This run uses the IHP SG13G2 PDK with a modified .lib file. The gates' delay, capacitance and power values were changed, so the results differ from those of the original IHP SG13G2. The other PDK files (.lef, .gds, wire RC) are unchanged.

**config.mk**
```make
export PLATFORM = ihp-sg13g2
export DESIGN_NAME = regfile_mp
export DESIGN_NICKNAME = d
export VERILOG_FILES = /design/src/rtl/regfile_pkg.sv /design/src/rtl/rf_busy_table.sv /design/src/rtl/regfile_mp.sv
export SDC_FILE = /design/constraint.sdc
export NUM_CORES = 2
export LEC_CHECK = 0
export BUFFER_PORTS_ARGS = -buffer_cell sg13g2_buf_1
export CORE_AREA = 18 18 643 521
export DETAILED_ROUTE_END_ITERATION = 12
export DIE_AREA = 0 0 661 539
export GPL_TIMING_DRIVEN = 0
export LIB_FILES = /design/modified/sg13g2_stdcell_typ_1p20V_25C.lib
export PLACE_DENSITY = 0.52
export SETUP_SLACK_MARGIN = 0.3
export SLEW_MARGIN = 20
export SYNTH_ARGS = -nofsm -noshare
export SYNTH_HDL_FRONTEND = slang
export SYNTH_SLANG_ARGS = --single-unit
```
**constraint.sdc**
```tcl
create_clock -name clk -period 5.55 [get_ports clk]
set_input_delay 0.2775 -clock clk [delete_from_list [all_inputs] [get_ports clk]]
set_output_delay 0.2775 -clock clk [all_outputs]
set_load 0.005 [all_outputs]
```
**src/rtl/regfile_pkg.sv**
```systemverilog
// Shared defaults, helper function and typedefs for the multi-port register file.
package regfile_pkg;

   localparam int XLEN_DEF  = 32;
   localparam int NREGS_DEF = 32;

   // Ceiling log2, usable in constant expressions for port and index widths.
   function automatic int clog2(input int n);
      int r;
      r = 0;
      for (int i = 0; i < 31; i++) begin
         if ((1 << i) < n) r = i + 1;
      end
      return r;
   endfunction

   typedef logic [clog2(NREGS_DEF)-1:0] reg_idx_t;
   typedef logic [XLEN_DEF-1:0]         xword_t;

endpackage

```
**src/rtl/rf_busy_table.sv**
```systemverilog
// Busy scoreboard: one bit per register, set by accepted issues, cleared by
// writeback and wiped by flush. Keeps a registered popcount alongside.
module rf_busy_table
   import regfile_pkg::*;
#(
   parameter int NREGS     = NREGS_DEF,
   parameter int NUM_WR    = 2,
   parameter int HARD_ZERO = 1,
   parameter int AW        = clog2(NREGS)
) (
   input  logic                 clk,
   input  logic                 rst_n,
   input  logic [NUM_WR-1:0]    wr_en,
   input  logic [NUM_WR*AW-1:0] wr_addr,
   input  logic                 iss_valid,
   input  logic [AW-1:0]        iss_rd,
   input  logic                 flush,
   output logic [NREGS-1:0]     busy_vec,
   output logic                 iss_ready,
   output logic [AW:0]          busy_cnt
);

   logic [NREGS-1:0] r_busy;
   logic [AW:0]      r_cnt;
   logic [NREGS-1:0] w_clr;
   logic [NREGS-1:0] w_set;
   logic [NREGS-1:0] w_busy_next;
   logic [AW:0]      w_cnt_next;
   logic             w_ready;
   logic             w_iss_zero;

   // Issue acceptance looks at registered state only; register 0 is always ready when hard-wired.
   always_comb begin
      w_iss_zero = (HARD_ZERO != 0) && (iss_rd == '0);
      w_ready    = !r_busy[iss_rd] || w_iss_zero;
   end

   // Next busy vector: flush beats everything, an issue set beats a same-cycle write clear.
   always_comb begin
      w_clr = '0;
      for (int j = 0; j < NUM_WR; j++) begin
         if (wr_en[j]) w_clr[wr_addr[j*AW +: AW]] = 1'b1;
      end
      w_set = '0;
      if (iss_valid && w_ready && !w_iss_zero) w_set[iss_rd] = 1'b1;
      w_busy_next = flush ? '0 : ((r_busy & ~w_clr) | w_set);
      w_cnt_next = '0;
      for (int k = 0; k < NREGS; k++) begin
         w_cnt_next = w_cnt_next + {{AW{1'b0}}, w_busy_next[k]};
      end
   end

   // Busy bits and their count update together so the count never lags.
   always_ff @(posedge clk or negedge rst_n) begin
      if (!rst_n) begin
         r_busy <= '0;
         r_cnt  <= '0;
      end else begin
         r_busy <= w_busy_next;
         r_cnt  <= w_cnt_next;
      end
   end

   assign busy_vec  = r_busy;
   assign iss_ready = w_ready;
   assign busy_cnt  = r_cnt;

endmodule

```
**src/rtl/regfile_mp.sv**
```systemverilog
// Multi-port integer register file with busy scoreboard.
// Optional macro REGFILE_BYPASS_EN: same-cycle write-through on reads and
// busy masking for registers being written this cycle.
module regfile_mp
   import regfile_pkg::*;
#(
   parameter int XLEN      = XLEN_DEF,
   parameter int NREGS     = NREGS_DEF,
   parameter int NUM_RD    = 2,
   parameter int NUM_WR    = 2,
   parameter int HARD_ZERO = 1
) (
   input  logic                             clk,
   input  logic                             rst_n,
   input  logic [NUM_RD*clog2(NREGS)-1:0]   rd_addr,
   output logic [NUM_RD*XLEN-1:0]           rd_data,
   output logic [NUM_RD-1:0]                rd_busy,
   input  logic [NUM_WR-1:0]                wr_en,
   input  logic [NUM_WR*clog2(NREGS)-1:0]   wr_addr,
   input  logic [NUM_WR*XLEN-1:0]           wr_data,
   input  logic                             iss_valid,
   input  logic [clog2(NREGS)-1:0]          iss_rd,
   output logic                             iss_ready,
   input  logic                             flush,
   output logic [clog2(NREGS):0]            busy_cnt
);

   localparam int AW = clog2(NREGS);

   logic [XLEN-1:0]  r_regs [NREGS];
   logic [NREGS-1:0] w_busy_vec;

   rf_busy_table #(
      .NREGS     (NREGS),
      .NUM_WR    (NUM_WR),
      .HARD_ZERO (HARD_ZERO),
      .AW        (AW)
   ) u_busy (
      .clk       (clk),
      .rst_n     (rst_n),
      .wr_en     (wr_en),
      .wr_addr   (wr_addr),
      .iss_valid (iss_valid),
      .iss_rd    (iss_rd),
      .flush     (flush),
      .busy_vec  (w_busy_vec),
      .iss_ready (iss_ready),
      .busy_cnt  (busy_cnt)
   );

   // Register writes; later ports are applied last so the highest index wins a conflict.
   always_ff @(posedge clk or negedge rst_n) begin
      if (!rst_n) begin
         for (int k = 0; k < NREGS; k++) r_regs[k] <= '0;
      end else begin
         for (int j = 0; j < NUM_WR; j++) begin
            if (wr_en[j] && !((HARD_ZERO != 0) && (wr_addr[j*AW +: AW] == '0))) begin
               r_regs[wr_addr[j*AW +: AW]] <= wr_data[j*XLEN +: XLEN];
            end
         end
      end
   end

   genvar gi;
   generate
      for (gi = 0; gi < NUM_RD; gi++) begin : g_rd
         logic [AW-1:0]   w_ra;
         logic [XLEN-1:0] w_rd_data;
         logic            w_rd_busy;

         assign w_ra = rd_addr[gi*AW +: AW];

         // Read mux for this port, with optional write-through and forced zero for x0.
         always_comb begin
            w_rd_data = r_regs[w_ra];
            w_rd_busy = w_busy_vec[w_ra];
`ifdef REGFILE_BYPASS_EN
            for (int j = 0; j < NUM_WR; j++) begin
               if (wr_en[j] && (wr_addr[j*AW +: AW] == w_ra)) begin
                  w_rd_data = wr_data[j*XLEN +: XLEN];
                  w_rd_busy = 1'b0;
               end
            end
`else
`endif
            if ((HARD_ZERO != 0) && (w_ra == '0)) begin
               w_rd_data = '0;
               w_rd_busy = 1'b0;
            end
         end

         assign rd_data[gi*XLEN +: XLEN] = w_rd_data;
         assign rd_busy[gi]              = w_rd_busy;
      end
   endgenerate

endmodule
```
**ihp-sg13g2_excerpts/config.mk**
```make
# From ihp-sg13g2/config.mk (excerpt)
# A value set with ?= is a default, which the design's own settings replace.
export DONT_USE_CELLS += \
sg13g2_lgcp_1 \
sg13g2_sighold \
sg13g2_slgcp_1 \
sg13g2_dfrbp_2
export MIN_ROUTING_LAYER    ?= Metal2
export MAX_ROUTING_LAYER    ?= Metal5
```
**ihp-sg13g2_excerpts/tech.lef**
```lef
# From ihp-sg13g2/lef/sg13g2_tech.lef (excerpt)
LAYER Metal1
  TYPE ROUTING ;
  DIRECTION HORIZONTAL ;
  PITCH 0.42 ;
  WIDTH 0.16 ;
END Metal1
LAYER Metal2
  TYPE ROUTING ;
  DIRECTION VERTICAL ;
  PITCH 0.48 ;
  WIDTH 0.20 ;
END Metal2
LAYER Metal3
  TYPE ROUTING ;
  DIRECTION HORIZONTAL ;
  PITCH 0.42 ;
  WIDTH 0.20 ;
END Metal3
LAYER Metal4
  TYPE ROUTING ;
  DIRECTION VERTICAL ;
  PITCH 0.48 ;
  WIDTH 0.20 ;
END Metal4
LAYER Metal5
  TYPE ROUTING ;
  DIRECTION HORIZONTAL ;
  PITCH 0.42 ;
  WIDTH 0.20 ;
END Metal5
# From ihp-sg13g2/lef/sg13g2_stdcell.lef (excerpt)
SITE CoreSite
  CLASS CORE ;
  SIZE 0.48 BY 3.78 ;
END CoreSite
```
**ihp-sg13g2_excerpts/setRC.tcl**
```tcl
# From ihp-sg13g2/setRC.tcl (excerpt)
# Resistance in kohm and capacitance in pF, per um of wire. Final timing uses extracted values instead.
set_layer_rc -layer Metal2 -resistance 2.53519E-03 -capacitance 1.69121E-04
set_layer_rc -layer Metal3 -resistance 1.54329E-03 -capacitance 1.82832E-04
set_layer_rc -layer Metal4 -resistance 6.31424E-04 -capacitance 1.66454E-04
set_layer_rc -layer Metal5 -resistance 6.84051E-04 -capacitance 8.57431E-05
set_wire_rc -signal -resistance 2.07259E-03 -capacitance 1.73072E-04
set_wire_rc -clock -resistance 2.48603E-03 -capacitance 1.44812E-04
```
**ihp-sg13g2_excerpts/modified/cells.lib**
```liberty
/* modified .lib: these are not the original PDK's values */
/* Excerpt of the modified library that the flow read. Cells: for some kinds of gate, the type with
   the most instances after synthesis. It also covers part of the worst setup path after layout.
   Some of that path's arcs have their delay table, with only the index points near the path's slews
   and loads. Of an arc's conditions, only those that set its delay on the path are kept. Further
   tables are examples, with their first few index points only. Other cells, attributes and tables
   are omitted. */
/* /design/modified/sg13g2_stdcell_typ_1p20V_25C.lib (modified) */
library (sg13g2_stdcell_typ_1p20V_25C) {
  delay_model : table_lookup;
  capacitive_load_unit (1,pf);
  leakage_power_unit : "1pW";
  time_unit : "1ns";
  voltage_unit : "1V";
  nom_voltage : 1.2;
  power_lut_template (POWER_7x7ds1) {
    variable_1 : input_transition_time;
    variable_2 : total_output_net_capacitance;
  }
  lu_table_template (TIMING_DELAY_7x7ds1) {
    variable_1 : input_net_transition;
    variable_2 : total_output_net_capacitance;
  }
  power_lut_template (passive_POWER_7x1ds1) {
    variable_1 : input_transition_time;
  }
  cell (sg13g2_a21oi_1) {
    area : 9.072;
    cell_leakage_power : 220.941;
    pin (Y) {
      direction : "output";
      function : "!((A1*A2)+B1)";
      timing () {
        related_pin : "A1";
        timing_sense : negative_unate;
        timing_type : combinational;
        cell_rise (TIMING_DELAY_7x7ds1) {
          index_1 ("0.0186, 0.0966, 0.174");
          index_2 ("0.001, 0.0234, 0.039");
          values ( \
            "0.03659, 0.139388, 0.209614", \
            "0.0566653, 0.164706, 0.235263", \
            "0.0676545, 0.185993, 0.257447" \
          );
        }
      }
      internal_power () {
        related_pin : "B1";
        rise_power (POWER_7x7ds1) {
          index_1 ("0.0186, 0.0966");
          index_2 ("0.001, 0.0234, 0.039");
          values ( \
            "0.00130082, 0.00156036, 0.00153642", \
            "0.00126634, 0.00141601, 0.00144387" \
          );
        }
      }
    }
    pin (A1) {
      direction : "input";
      capacitance : 0.00379754;
    }
    pin (A2) {
      direction : "input";
      capacitance : 0.00384236;
    }
    pin (B1) {
      direction : "input";
      capacitance : 0.00362665;
    }
  }
  cell (sg13g2_and2_1) {
    area : 9.072;
    cell_leakage_power : 236.689;
    pin (X) {
      direction : "output";
      function : "(A*B)";
      timing () {
        related_pin : "A";
        timing_sense : positive_unate;
        timing_type : combinational;
        cell_rise (TIMING_DELAY_7x7ds1) {
          index_1 ("0.0186, 0.0966, 0.174");
          index_2 ("0.001, 0.0234, 0.039");
          values ( \
            "0.0351377, 0.0715935, 0.0947561", \
            "0.0521982, 0.0891699, 0.112292", \
            "0.0633938, 0.100803, 0.124045" \
          );
        }
      }
    }
    pin (A) {
      direction : "input";
      capacitance : 0.00226288;
    }
    pin (B) {
      direction : "input";
      capacitance : 0.00225715;
    }
  }
  cell (sg13g2_buf_1) {
    area : 7.2576;
    cell_leakage_power : 196.364;
    pin (X) {
      direction : "output";
      function : "A";
      timing () {
        related_pin : "A";
        timing_sense : positive_unate;
        timing_type : combinational;
        cell_rise (TIMING_DELAY_7x7ds1) {
          index_1 ("0.0186, 0.0966, 0.174, 0.3294, 0.6408, 1.263, 2.5074");
          index_2 ("0.039, 0.0648, 0.108, 0.18, 0.3");
          values ( \
            "0.100101, 0.145416, 0.22111, 0.347267, 0.557341", \
            "0.121511, 0.166755, 0.242565, 0.368661, 0.578939", \
            "0.135036, 0.180356, 0.256065, 0.382351, 0.592369", \
            "0.155097, 0.200212, 0.275832, 0.401997, 0.612208", \
            "0.184034, 0.229091, 0.30443, 0.430514, 0.640464", \
            "0.225668, 0.270366, 0.345807, 0.471236, 0.68074", \
            "0.285692, 0.330955, 0.406615, 0.532826, 0.742518" \
          );
        }
        cell_fall (TIMING_DELAY_7x7ds1) {
          index_1 ("0.0966, 0.174, 0.3294");
          index_2 ("0.001, 0.0234");
          values ( \
            "0.0538532, 0.0895457", \
            "0.0664152, 0.102982", \
            "0.0836168, 0.122591" \
          );
        }
      }
    }
    pin (A) {
      direction : "input";
      capacitance : 0.00251236;
    }
  }
  cell (sg13g2_dfrbpq_1) {
    area : 48.9888;
    cell_leakage_power : 847.457;
    pin (Q) {
      direction : "output";
      function : "IQ";
      timing () {
        related_pin : "CLK";
        timing_sense : non_unate;
        timing_type : rising_edge;
        cell_rise (TIMING_DELAY_7x7ds1) {
          index_1 ("0.0186, 0.0966");
          index_2 ("0.001, 0.0234");
          values ( \
            "0.139118, 0.197185", \
            "0.172556, 0.231135" \
          );
        }
      }
    }
    pin (CLK) {
      direction : "input";
      capacitance : 0.00357289;
      internal_power () {
        rise_power (passive_POWER_7x1ds1) {
          index_1 ("0.0186, 0.0966");
          values ( \
            "0.00695948, 0.00671611" \
          );
        }
      }
    }
    pin (D) {
      direction : "input";
      capacitance : 0.00183131;
    }
    pin (RESET_B) {
      direction : "input";
      capacitance : 0.00656179;
    }
    ff (IQ,IQN) {
      clear : "RESET_B'";
      clocked_on : "CLK";
      next_state : "D";
    }
  }
  cell (sg13g2_inv_1) {
    area : 5.4432;
    cell_leakage_power : 74.3438;
    pin (Y) {
      direction : "output";
      function : "!(A)";
      timing () {
        related_pin : "A";
        timing_sense : negative_unate;
        timing_type : combinational;
        cell_rise (TIMING_DELAY_7x7ds1) {
          index_1 ("0.0186, 0.0966");
          index_2 ("0.001, 0.0234");
          values ( \
            "0.0172743, 0.0713134", \
            "0.0334601, 0.106998" \
          );
        }
      }
    }
    pin (A) {
      direction : "input";
      capacitance : 0.00358431;
    }
  }
  cell (sg13g2_mux2_1) {
    area : 18.144;
    pin (X) {
      direction : "output";
      function : "(!S*A0)+(S*A1)";
      timing () {
        related_pin : "S";
        timing_sense : negative_unate;
        timing_type : combinational;
        when : "(A0 * !A1)";
        cell_fall (TIMING_DELAY_7x7ds1) {
          index_1 ("0.3294, 0.6408, 1.263");
          index_2 ("0.001, 0.0234");
          values ( \
            "0.203642, 0.263684", \
            "0.244259, 0.304324", \
            "0.300517, 0.361235" \
          );
        }
      }
    }
    pin (A0) {
      direction : "input";
      capacitance : 0.0035591;
    }
    pin (A1) {
      direction : "input";
      capacitance : 0.0036923;
    }
    pin (S) {
      direction : "input";
      capacitance : 0.0064644;
    }
  }
  cell (sg13g2_mux4_1) {
    area : 38.1024;
    cell_leakage_power : 1139.19;
    pin (X) {
      direction : "output";
      function : "(A0*(!S0*!S1))+(A1*(S0*!S1))+(A2*(!S0*S1))+(A3*(S0*S1))";
      timing () {
        related_pin : "A1";
        timing_sense : positive_unate;
        timing_type : combinational;
        cell_fall (TIMING_DELAY_7x7ds1) {
          index_1 ("0.0186, 0.0966, 0.174");
          index_2 ("0.001, 0.0234, 0.039, 0.0648");
          values ( \
            "0.147223, 0.219603, 0.255254, 0.310048", \
            "0.175026, 0.247466, 0.283504, 0.33805", \
            "0.19719, 0.270163, 0.306094, 0.360991" \
          );
        }
      }
      internal_power () {
        related_pin : "S1";
        rise_power (POWER_7x7ds1) {
          index_1 ("0.0186, 0.0966");
          index_2 ("0.001, 0.0234, 0.039");
          values ( \
            "0.00565172, 0.00587911, 0.00591384", \
            "0.0058747, 0.00615013, 0.00616821" \
          );
        }
      }
    }
    pin (A0) {
      direction : "input";
      capacitance : 0.00356147;
    }
    pin (A1) {
      direction : "input";
      capacitance : 0.00353247;
    }
    pin (A2) {
      direction : "input";
      capacitance : 0.00355974;
    }
    pin (A3) {
      direction : "input";
      capacitance : 0.0036388;
    }
    pin (S0) {
      direction : "input";
      capacitance : 0.0105584;
    }
    pin (S1) {
      direction : "input";
      capacitance : 0.0064231;
    }
  }
  cell (sg13g2_nand2_1) {
    area : 7.2576;
    cell_leakage_power : 204.739;
    pin (Y) {
      direction : "output";
      function : "!(A*B)";
      timing () {
        related_pin : "A";
        timing_sense : negative_unate;
        timing_type : combinational;
        cell_rise (TIMING_DELAY_7x7ds1) {
          index_1 ("0.0186, 0.0966");
          index_2 ("0.001, 0.0234");
          values ( \
            "0.0206734, 0.0790429", \
            "0.0397721, 0.117857" \
          );
        }
      }
    }
    pin (A) {
      direction : "input";
      capacitance : 0.00308795;
    }
    pin (B) {
      direction : "input";
      capacitance : 0.00318659;
    }
  }
  cell (sg13g2_nor2b_1) {
    area : 9.072;
    cell_leakage_power : 278.752;
    pin (Y) {
      direction : "output";
      function : "!(A+!B_N)";
      timing () {
        related_pin : "A";
        timing_sense : negative_unate;
        timing_type : combinational;
        cell_rise (TIMING_DELAY_7x7ds1) {
          index_1 ("0.0186, 0.0966, 0.174");
          index_2 ("0.001, 0.0234");
          values ( \
            "0.0314366, 0.149598", \
            "0.0518461, 0.18099", \
            "0.0628485, 0.210754" \
          );
        }
      }
    }
    pin (A) {
      direction : "input";
      capacitance : 0.00368358;
    }
    pin (B_N) {
      direction : "input";
      capacitance : 0.00285507;
    }
  }
  cell (sg13g2_o21ai_1) {
    area : 9.072;
    cell_leakage_power : 188.694;
    pin (Y) {
      direction : "output";
      function : "!((A1+A2)*B1)";
      timing () {
        related_pin : "A1";
        timing_sense : negative_unate;
        timing_type : combinational;
        cell_rise (TIMING_DELAY_7x7ds1) {
          index_1 ("0.0186, 0.0966");
          index_2 ("0.001, 0.0234, 0.039");
          values ( \
            "0.035426, 0.118522, 0.175422", \
            "0.0505346, 0.135697, 0.192746" \
          );
        }
      }
    }
    pin (A1) {
      direction : "input";
      capacitance : 0.00428187;
    }
    pin (A2) {
      direction : "input";
      capacitance : 0.00424256;
    }
    pin (B1) {
      direction : "input";
      capacitance : 0.00407623;
    }
  }
  cell (sg13g2_or2_1) {
    area : 9.072;
    cell_leakage_power : 144.768;
    pin (X) {
      direction : "output";
      function : "(A+B)";
      timing () {
        related_pin : "A";
        timing_sense : positive_unate;
        timing_type : combinational;
        cell_rise (TIMING_DELAY_7x7ds1) {
          index_1 ("0.0186, 0.0966");
          index_2 ("0.001, 0.0234");
          values ( \
            "0.045657, 0.0990962", \
            "0.0757596, 0.129623" \
          );
        }
      }
    }
    pin (A) {
      direction : "input";
      capacitance : 0.00320937;
    }
    pin (B) {
      direction : "input";
      capacitance : 0.00298626;
    }
  }
  cell (sg13g2_xnor2_1) {
    area : 14.5152;
    cell_leakage_power : 286.307;
    pin (Y) {
      direction : "output";
      function : "!(A^B)";
      timing () {
        related_pin : "A";
        timing_sense : non_unate;
        timing_type : combinational;
        cell_rise (TIMING_DELAY_7x7ds1) {
          index_1 ("0.0186, 0.0966, 0.174");
          index_2 ("0.001, 0.0234");
          values ( \
            "0.0397092, 0.136083", \
            "0.0598146, 0.159566", \
            "0.0723045, 0.179848" \
          );
        }
      }
    }
    pin (A) {
      direction : "input";
      capacitance : 0.00708346;
    }
    pin (B) {
      direction : "input";
      capacitance : 0.00641127;
    }
  }
}
```
Results with the modified .lib:
# == After elaboration in Yosys (flattened, before gate mapping) ==
# Cells that the tools add are included.
# word_totals
word_cells,140
register_bits,1062
in_bits,95
# op_classes
addsub,31
muxes,34
n_lt_le_gt_ge,14
n_bitwise,8
reduce_logical,19
# ops
cell,n
1024-bit bitwise mux,2
1024-bit 2-to-1 mux,2
32-bit 2-to-1 mux,12
32-bit binary-select mux with 5-bit select,2
32-bit demux with 5-bit select,2
6-bit by 1-bit adder with 6-bit output,30
32-bit OR,2
32-bit bitwise AND,1
32-bit inverter,1
5-bit by 6-bit < comparator with 1-bit output (second input constant),5
5-bit zero test,5
6-bit greater-or-equal comparator (second input constant),4
5-bit inverter with 6-bit output,4
1-bit binary-select mux with 5-bit select,3
1-bit demux with 5-bit select,3
5-bit by 1-bit greater-or-equal comparator with 1-bit output (second input constant),3
6-bit by 1-bit < comparator with 1-bit output (second input constant),2
1-bit logical AND,9
1-bit 2-to-1 mux,8
1-bit zero test,4
1-bit by 1-bit adder with 2-bit output,1
1-bit logical OR,1

# == Logic depth before layout (Yosys ltp) ==
# depth
ltp_word,42
mapped_depth,27
depth_no_buf,19

# == Cells and area by module ==
# Synthesis repeated with hierarchy kept, for this count alone.
# hier_totals
hier_cells,7862
hier_area_um2,129779.3
# by_module_without_submodules
module,area_each_um2,instances,cells_per_inst
regfile_mp,122178.4,1,7273
rf_busy_table,7600.9,1,589

# == Worst setup path after synthesis ==
# No wires, ideal clock.
# synth_path
path_type,input-to-reg
start,in iss_rd[1]
end,"reg u_busy.r_cnt[4], in the netlist u_busy.busy_cnt[4]"
n_path_buf,4
stages,22
t_required_ns,5.448
arrival_ns,2.451
setup_slack_ns,2.998
cell_sequence,buf_16 buf_4 mux2_1 a22oi_1 nor2b_1 nor3_2 and2_1 buf_8 a21o_1 buf_4 xor2_1 xnor2_1 a221oi_1 nor4_2 a21oi_1 nor4_2 nand4_1 xor2_1 a221oi_1 nor3_2 mux2_1 and3_1
# synth_via
word_cells_on_any_way,47
classes_between,add/sub (31); order compare (2); mux (6); bitwise (1); reduce/logical (7)
# synth_lines
item,line,rtl
"start, declared",regfile_mp.sv:22,"input logic [clog2(NREGS)-1:0] iss_rd,"
branches (longest 6 deep; another with 5-bit by 6-bit < comparator with 1-bit output),-,
32-bit 2-to-1 mux (*),rf_busy_table.sv:45,if (iss_valid && w_ready && !w_iss_zero) w_set[iss_rd] = 1'b1;
32-bit OR (*),rf_busy_table.sv:46,w_busy_next = flush ? '0 : ((r_busy & ~w_clr) | w_set);
32-bit 2-to-1 mux (*),rf_busy_table.sv:46,
net u_busy.w_busy_next[29],rf_busy_table.sv:27,logic [NREGS-1:0] w_busy_next;
6-bit by 1-bit adder with 6-bit output (*) (3 in series),rf_busy_table.sv:49,"w_cnt_next = w_cnt_next + {{AW{1'b0}}, w_busy_next[k]};"
net u_busy.w_cnt_next[4],rf_busy_table.sv:28,logic [AW:0] w_cnt_next;
"end signal, assigned",rf_busy_table.sv:60,r_cnt <= w_cnt_next;
"end, declared",rf_busy_table.sv:24,logic [AW:0] r_cnt;
# Mark *: on every way through the listed nets, which the timed path passes. The select of a mux whose other input is x is not followed.

# == Final worst setup path ==
# layout_path
start,in rd_addr[0]
end,out rd_data[14]
# layout_via
elab_chain_len,5
word_cells_on_any_way,6
classes_between,mux (4); bitwise (1); reduce/logical (1)
# layout_rtl
item,line,rtl
"start, declared",regfile_mp.sv:15,"input logic [NUM_RD*clog2(NREGS)-1:0] rd_addr,"
5-bit inverter with 6-bit output (implied by the code),regfile_mp.sv:75,w_rd_data = r_regs[w_ra];
32-bit binary-select mux with 5-bit select,regfile_mp.sv:75,
32-bit 2-to-1 mux (implied by the code) (2 in series),regfile_mp.sv:75,
32-bit 2-to-1 mux (*),regfile_mp.sv:86,if ((HARD_ZERO != 0) && (w_ra == '0)) begin
"end, declared",regfile_mp.sv:16,"output logic [NUM_RD*XLEN-1:0] rd_data,"
# Every way passes the cells marked *; elsewhere a longest branch is shown, timed or not. The select of a mux whose other input is x is not followed.

# == Use of the excerpt's cells after synthesis ==
# synth_cells_by_type
lib_cell,n,area_um2
a21oi_1,1100,9979.2
dfrbpq_1,1030,50458.5
buf_1,921,6684.2
nand2_1,895,6495.6
o21ai_1,808,7330.2
nor2b_1,660,5987.5
mux4_1,585,22289.9
mux2_1,306,5552.1
and2_1,184,1669.2
inv_1,87,473.6
xnor2_1,24,348.4
or2_1,12,108.9
other types (27),719,6935.6
all cells,7331,124312.7

# == Worst setup path after layout, arc by arc ==
# Extracted parasitics: loads include the wires, and delays are computed at the effective capacitance, not at the whole load.
# layout_path_start
path_type,input-to-output
input_arrival_ns,0.2775
# layout_arcs
lib_cell,arc,edge_in_out,wire_delay_in_ns,input_slew_ns,load_cap_pF,arc_delay_ns
buf_1,A -> X,rise -> rise,0.0000,0.0001,0.1254,0.2361
buf_1,A -> X,rise -> rise,0.0159,0.3245,0.0526,0.1769
buf_1,A -> X,rise -> rise,0.0002,0.1380,0.0894,0.2160
buf_1,A -> X,rise -> rise,0.0014,0.2312,0.0655,0.1866
buf_1,A -> X,rise -> rise,0.0004,0.1710,0.1342,0.2979
buf_1,A -> X,rise -> rise,0.0060,0.3436,0.0998,0.2574
buf_1,A -> X,rise -> rise,0.0002,0.2581,0.2630,0.5276
buf_1,A -> X,rise -> rise,0.0006,0.6678,0.1345,0.3474
buf_1,A -> X,rise -> rise,0.0104,0.3464,0.1678,0.3711
mux2_1,S -> X,rise -> fall,0.0225,0.4325,0.0086,0.2375
mux4_1,A1 -> X,fall -> fall,0.0001,0.0465,0.0319,0.2485
buf_1,A -> X,fall -> fall,0.0014,0.1145,0.0074,0.0670
# layout_path_end
arrival_ns,3.5067
t_required_ns,5.2725
setup_slack_ns,1.7658

Results with the modified .lib:
==> results_dict.tcl <==
set metrics [dict create \
    ys_seq_area_frac 0.406 \
    coreArea_sq_um 312000 \
    max_stage_delay_ns 0.53 \
    finalInstanceArea_sq_um 140000 \
    num_vias 70700 \
    area.sequential_sq_um 50500 \
    synth.mux.area_fraction 0.224 \
    cpLargestDelayFamily "buffers and inverters" \
    drt-wirelength-per-cell_um 71.6 \
    well_tap_count 0 \
    dr.pass1.iters 5 \
    crit_fanout 8 \
    critical_path_required_ns 5.27 \
    clkTransAtPathRegs_ns 0.02 \
    cts.sinks 1030 \
    clock.fmax_mhz 264 \
    place.gp.congestion 0.576 \
    critPathBufInv 10 \
    netlist_instances 7331 \
    grt_pass1_wl_um 772000 \
    ir_drop_v 0.00632 \
    syn_area_sq_um 124000 \
    track_usage 0.214 \
    slew_violations 0 \
    multi_input_area_sq_um 66000 \
    hold_buffers 0 \
    endpoint_kind "output pin" \
    synth-seq-cells 1030 \
    powerDensity_nw_per_um2 139 \
    die_x_um 661 \
    hpwl_um 510000 \
    synth.avg_cell_area_sq_um 17.0 \
    drv_fanout 2 \
    ys_types 39 \
    drive_gt1_frac 0.0299 \
    synth_xor_area_frac 0.00397 \
    synth.net_count 7426 \
    cts_setup_buffers 0 \
    layout_common_cells "buf_1, a21oi_1, dfrbpq_1" \
    synth_comb_area_leader "multiplexers" \
    violations "max-fanout violations" \
    critPathMostFrequentCell "buf_1" \
    ctsRootBufferMaster "buf_16" \
    cts_tree "done" \
    grt_pass1_vias 67600 \
    rsz0062_at_grt "no" \
    p_leak_nw 21900 \
    io_buffers 76 \
    crit_slowest_cell "buf_1" \
    synth_compound_area_frac 0.150 \
    grt_max_degree 17 \
    worstMarginPinSlew_ns 0.669 \
    max-cap-violations 0 \
    cp-start-kind "input port" \
    critical_path_class "input port to output pin" \
    ant_nets 0 \
    start_util 0.399 \
    arrival_ns 3.51 \
    clock_latency_ns 0.27 \
    placed_cell_area_sq_um 132000 \
    crit_chain "buf_1, buf_1, buf_1, buf_1, buf_1, buf_1, buf_1, buf_1, buf_1, mux2_1, mux4_1, buf_1" \
    fillers 18500 \
    hold_class "input port to register" \
    yosys_warnings 1 \
    viasPerCell 8.26 \
    outcome "complete, but fails checks" \
    hold_violations 0 \
    wl_um 612000 \
    cts_buffers 178 \
    synth_ff_type "dfrbpq_1" \
    antenna_found_initial 12 \
    die-height_um 539 \
    fin_skew_ns 0.00483 \
    layout.nets 8647 \
    route.detailed.drc 0 \
    pin_count 168 \
    core.rowCount 132 \
    maxSlewHeadroom 0.733 \
    final_common_cell "buf_1" \
    post_cts_resized 0 \
    synth-simple-area-share 0.153 \
    min_period_ns 3.78 \
    die-area_sq_um 356000 \
    utilization 0.449 \
    clockBufferDepth 4 \
    tns_ns 0 \
    drt_iter0_drc 7837 \
    period_share 0.682 \
    setup_viol 0 \
    htree_num_levels 5 \
    grt_overflow 0 \
    area_growth_pct 12.6 \
]
[metrics by stage]
step	std cells	setup WS (ns)	hold WS [ns]	total power, mW
after floorplan	7331	3.00	0.266	11.3
after CTS	8552	1.81	0.0281	19.0
final	8558	1.77	0.177	19.4
after detailed placement	8372	1.81	0.281	13.1
after global placement	7407	-16.57	0.275	13.5
after global routing	8556	2.02	0.0717	19.8
[kinds of logic (layout without fill, tap and decap cells)]
| family | count (synthesis) | in the layout |
|---|---|---|
| compound gates | 2025 | 2025 |
| xor+xnor | 34 | 34 |
| buf+inv | 1057 | 2278 |
| flops | 1030 | 1030 |
| mux | 891 | 891 |
| other cells | 0 | 6 |
| simple gates | 2294 | 2294 |
[layer usage]
layer	part of all wire	wire length, um	global-route usage	vias to the layer above
Metal5	0.076	46400	0.0527	-
Metal4	0.11	65700	0.0484	1239
Metal3	0.49	302000	0.392	5522
Metal2	0.32	198000	0.356	34200
Metal1	-	-	-	29700
[registers in the layout (all words and copies together) (netlist names)]
name and count:
r_regs 992, u_busy.busy_vec 32, u_busy.busy_cnt 6
[cell usage after synthesis, types with 25 or more instances]
library cell	instances	share of area
a21oi_1	1100	0.080
dfrbpq_1	1030	0.41
buf_1	921	0.054
nand2_1	895	0.052
o21ai_1	808	0.059
nor2b_1	660	0.048
mux4_1	585	0.18
nor2_1	329	0.019
mux2_1	306	0.045
and2_1	184	0.013
inv_1	87	0.0038
a22oi_1	71	0.0062
nand3_1	53	0.0039
nor3_1	33	0.0024
nand4_1	28	0.0025
buf_2	25	0.0018
[layout make-up]
cell class              instances  area share
multi-input cells            5244       0.472
flip-flops and latches       1030       0.360
clock buffers                 179      0.0580
repair buffers               1041      0.0540
plain buffers                 969      0.0525
inverters                      88     0.00343
diodes                          6    0.000233
clock inverters                 1   0.0000518
[worst paths after layout]
path,startpoint,endpoint,slack [ns],cells past startpoint
setup / recovery,rd_addr[0],rd_data[14],1.77,12
hold / removal,wr_data[53],r_regs[341]$_DFF_PN0_,0.18,3
setup reg to reg,u_busy.busy_vec[14]$_DFF_PN0_,u_busy.busy_cnt[4]$_DFF_PN0_,2.63,24
hold reg to reg,r_regs[537]$_DFF_PN0_,r_regs[537]$_DFF_PN0_,0.29,2
max in group asynchronous,rst_n,r_regs[365]$_DFF_PN0_,4.13,7
min in group asynchronous,rst_n,u_busy.busy_vec[25]$_DFF_PN0_,0.50,3
[where the power goes]
part           internal (mW)  switching, mW
Sequential              7.81           1.11
Clock                   3.02           3.03
Combinational           1.73           2.71
[worst reg2reg max path, stage by stage, from the launching register on]
cell,delay (ns)
dfrbpq_1,0.14
buf_1,0.10
mux2_1,0.12
nand3_1,0.04
and4_1,0.09
buf_2,0.06
and4_1,0.07
buf_4,0.07
buf_2,0.06
buf_1,0.10
a21oi_1,0.07
a21oi_1,0.08
xnor2_1,0.07
buf_1,0.11
xnor2_1,0.17
nor4_1,0.09
nor4_2,0.29
a21oi_1,0.09
nor4_2,0.16
nand4_1,0.16
xor2_1,0.14
a221oi_1,0.12
nor3_2,0.18
mux2_1,0.18
and3_1,0.05
No activity file was read; power rests on OpenSTA's default activity.
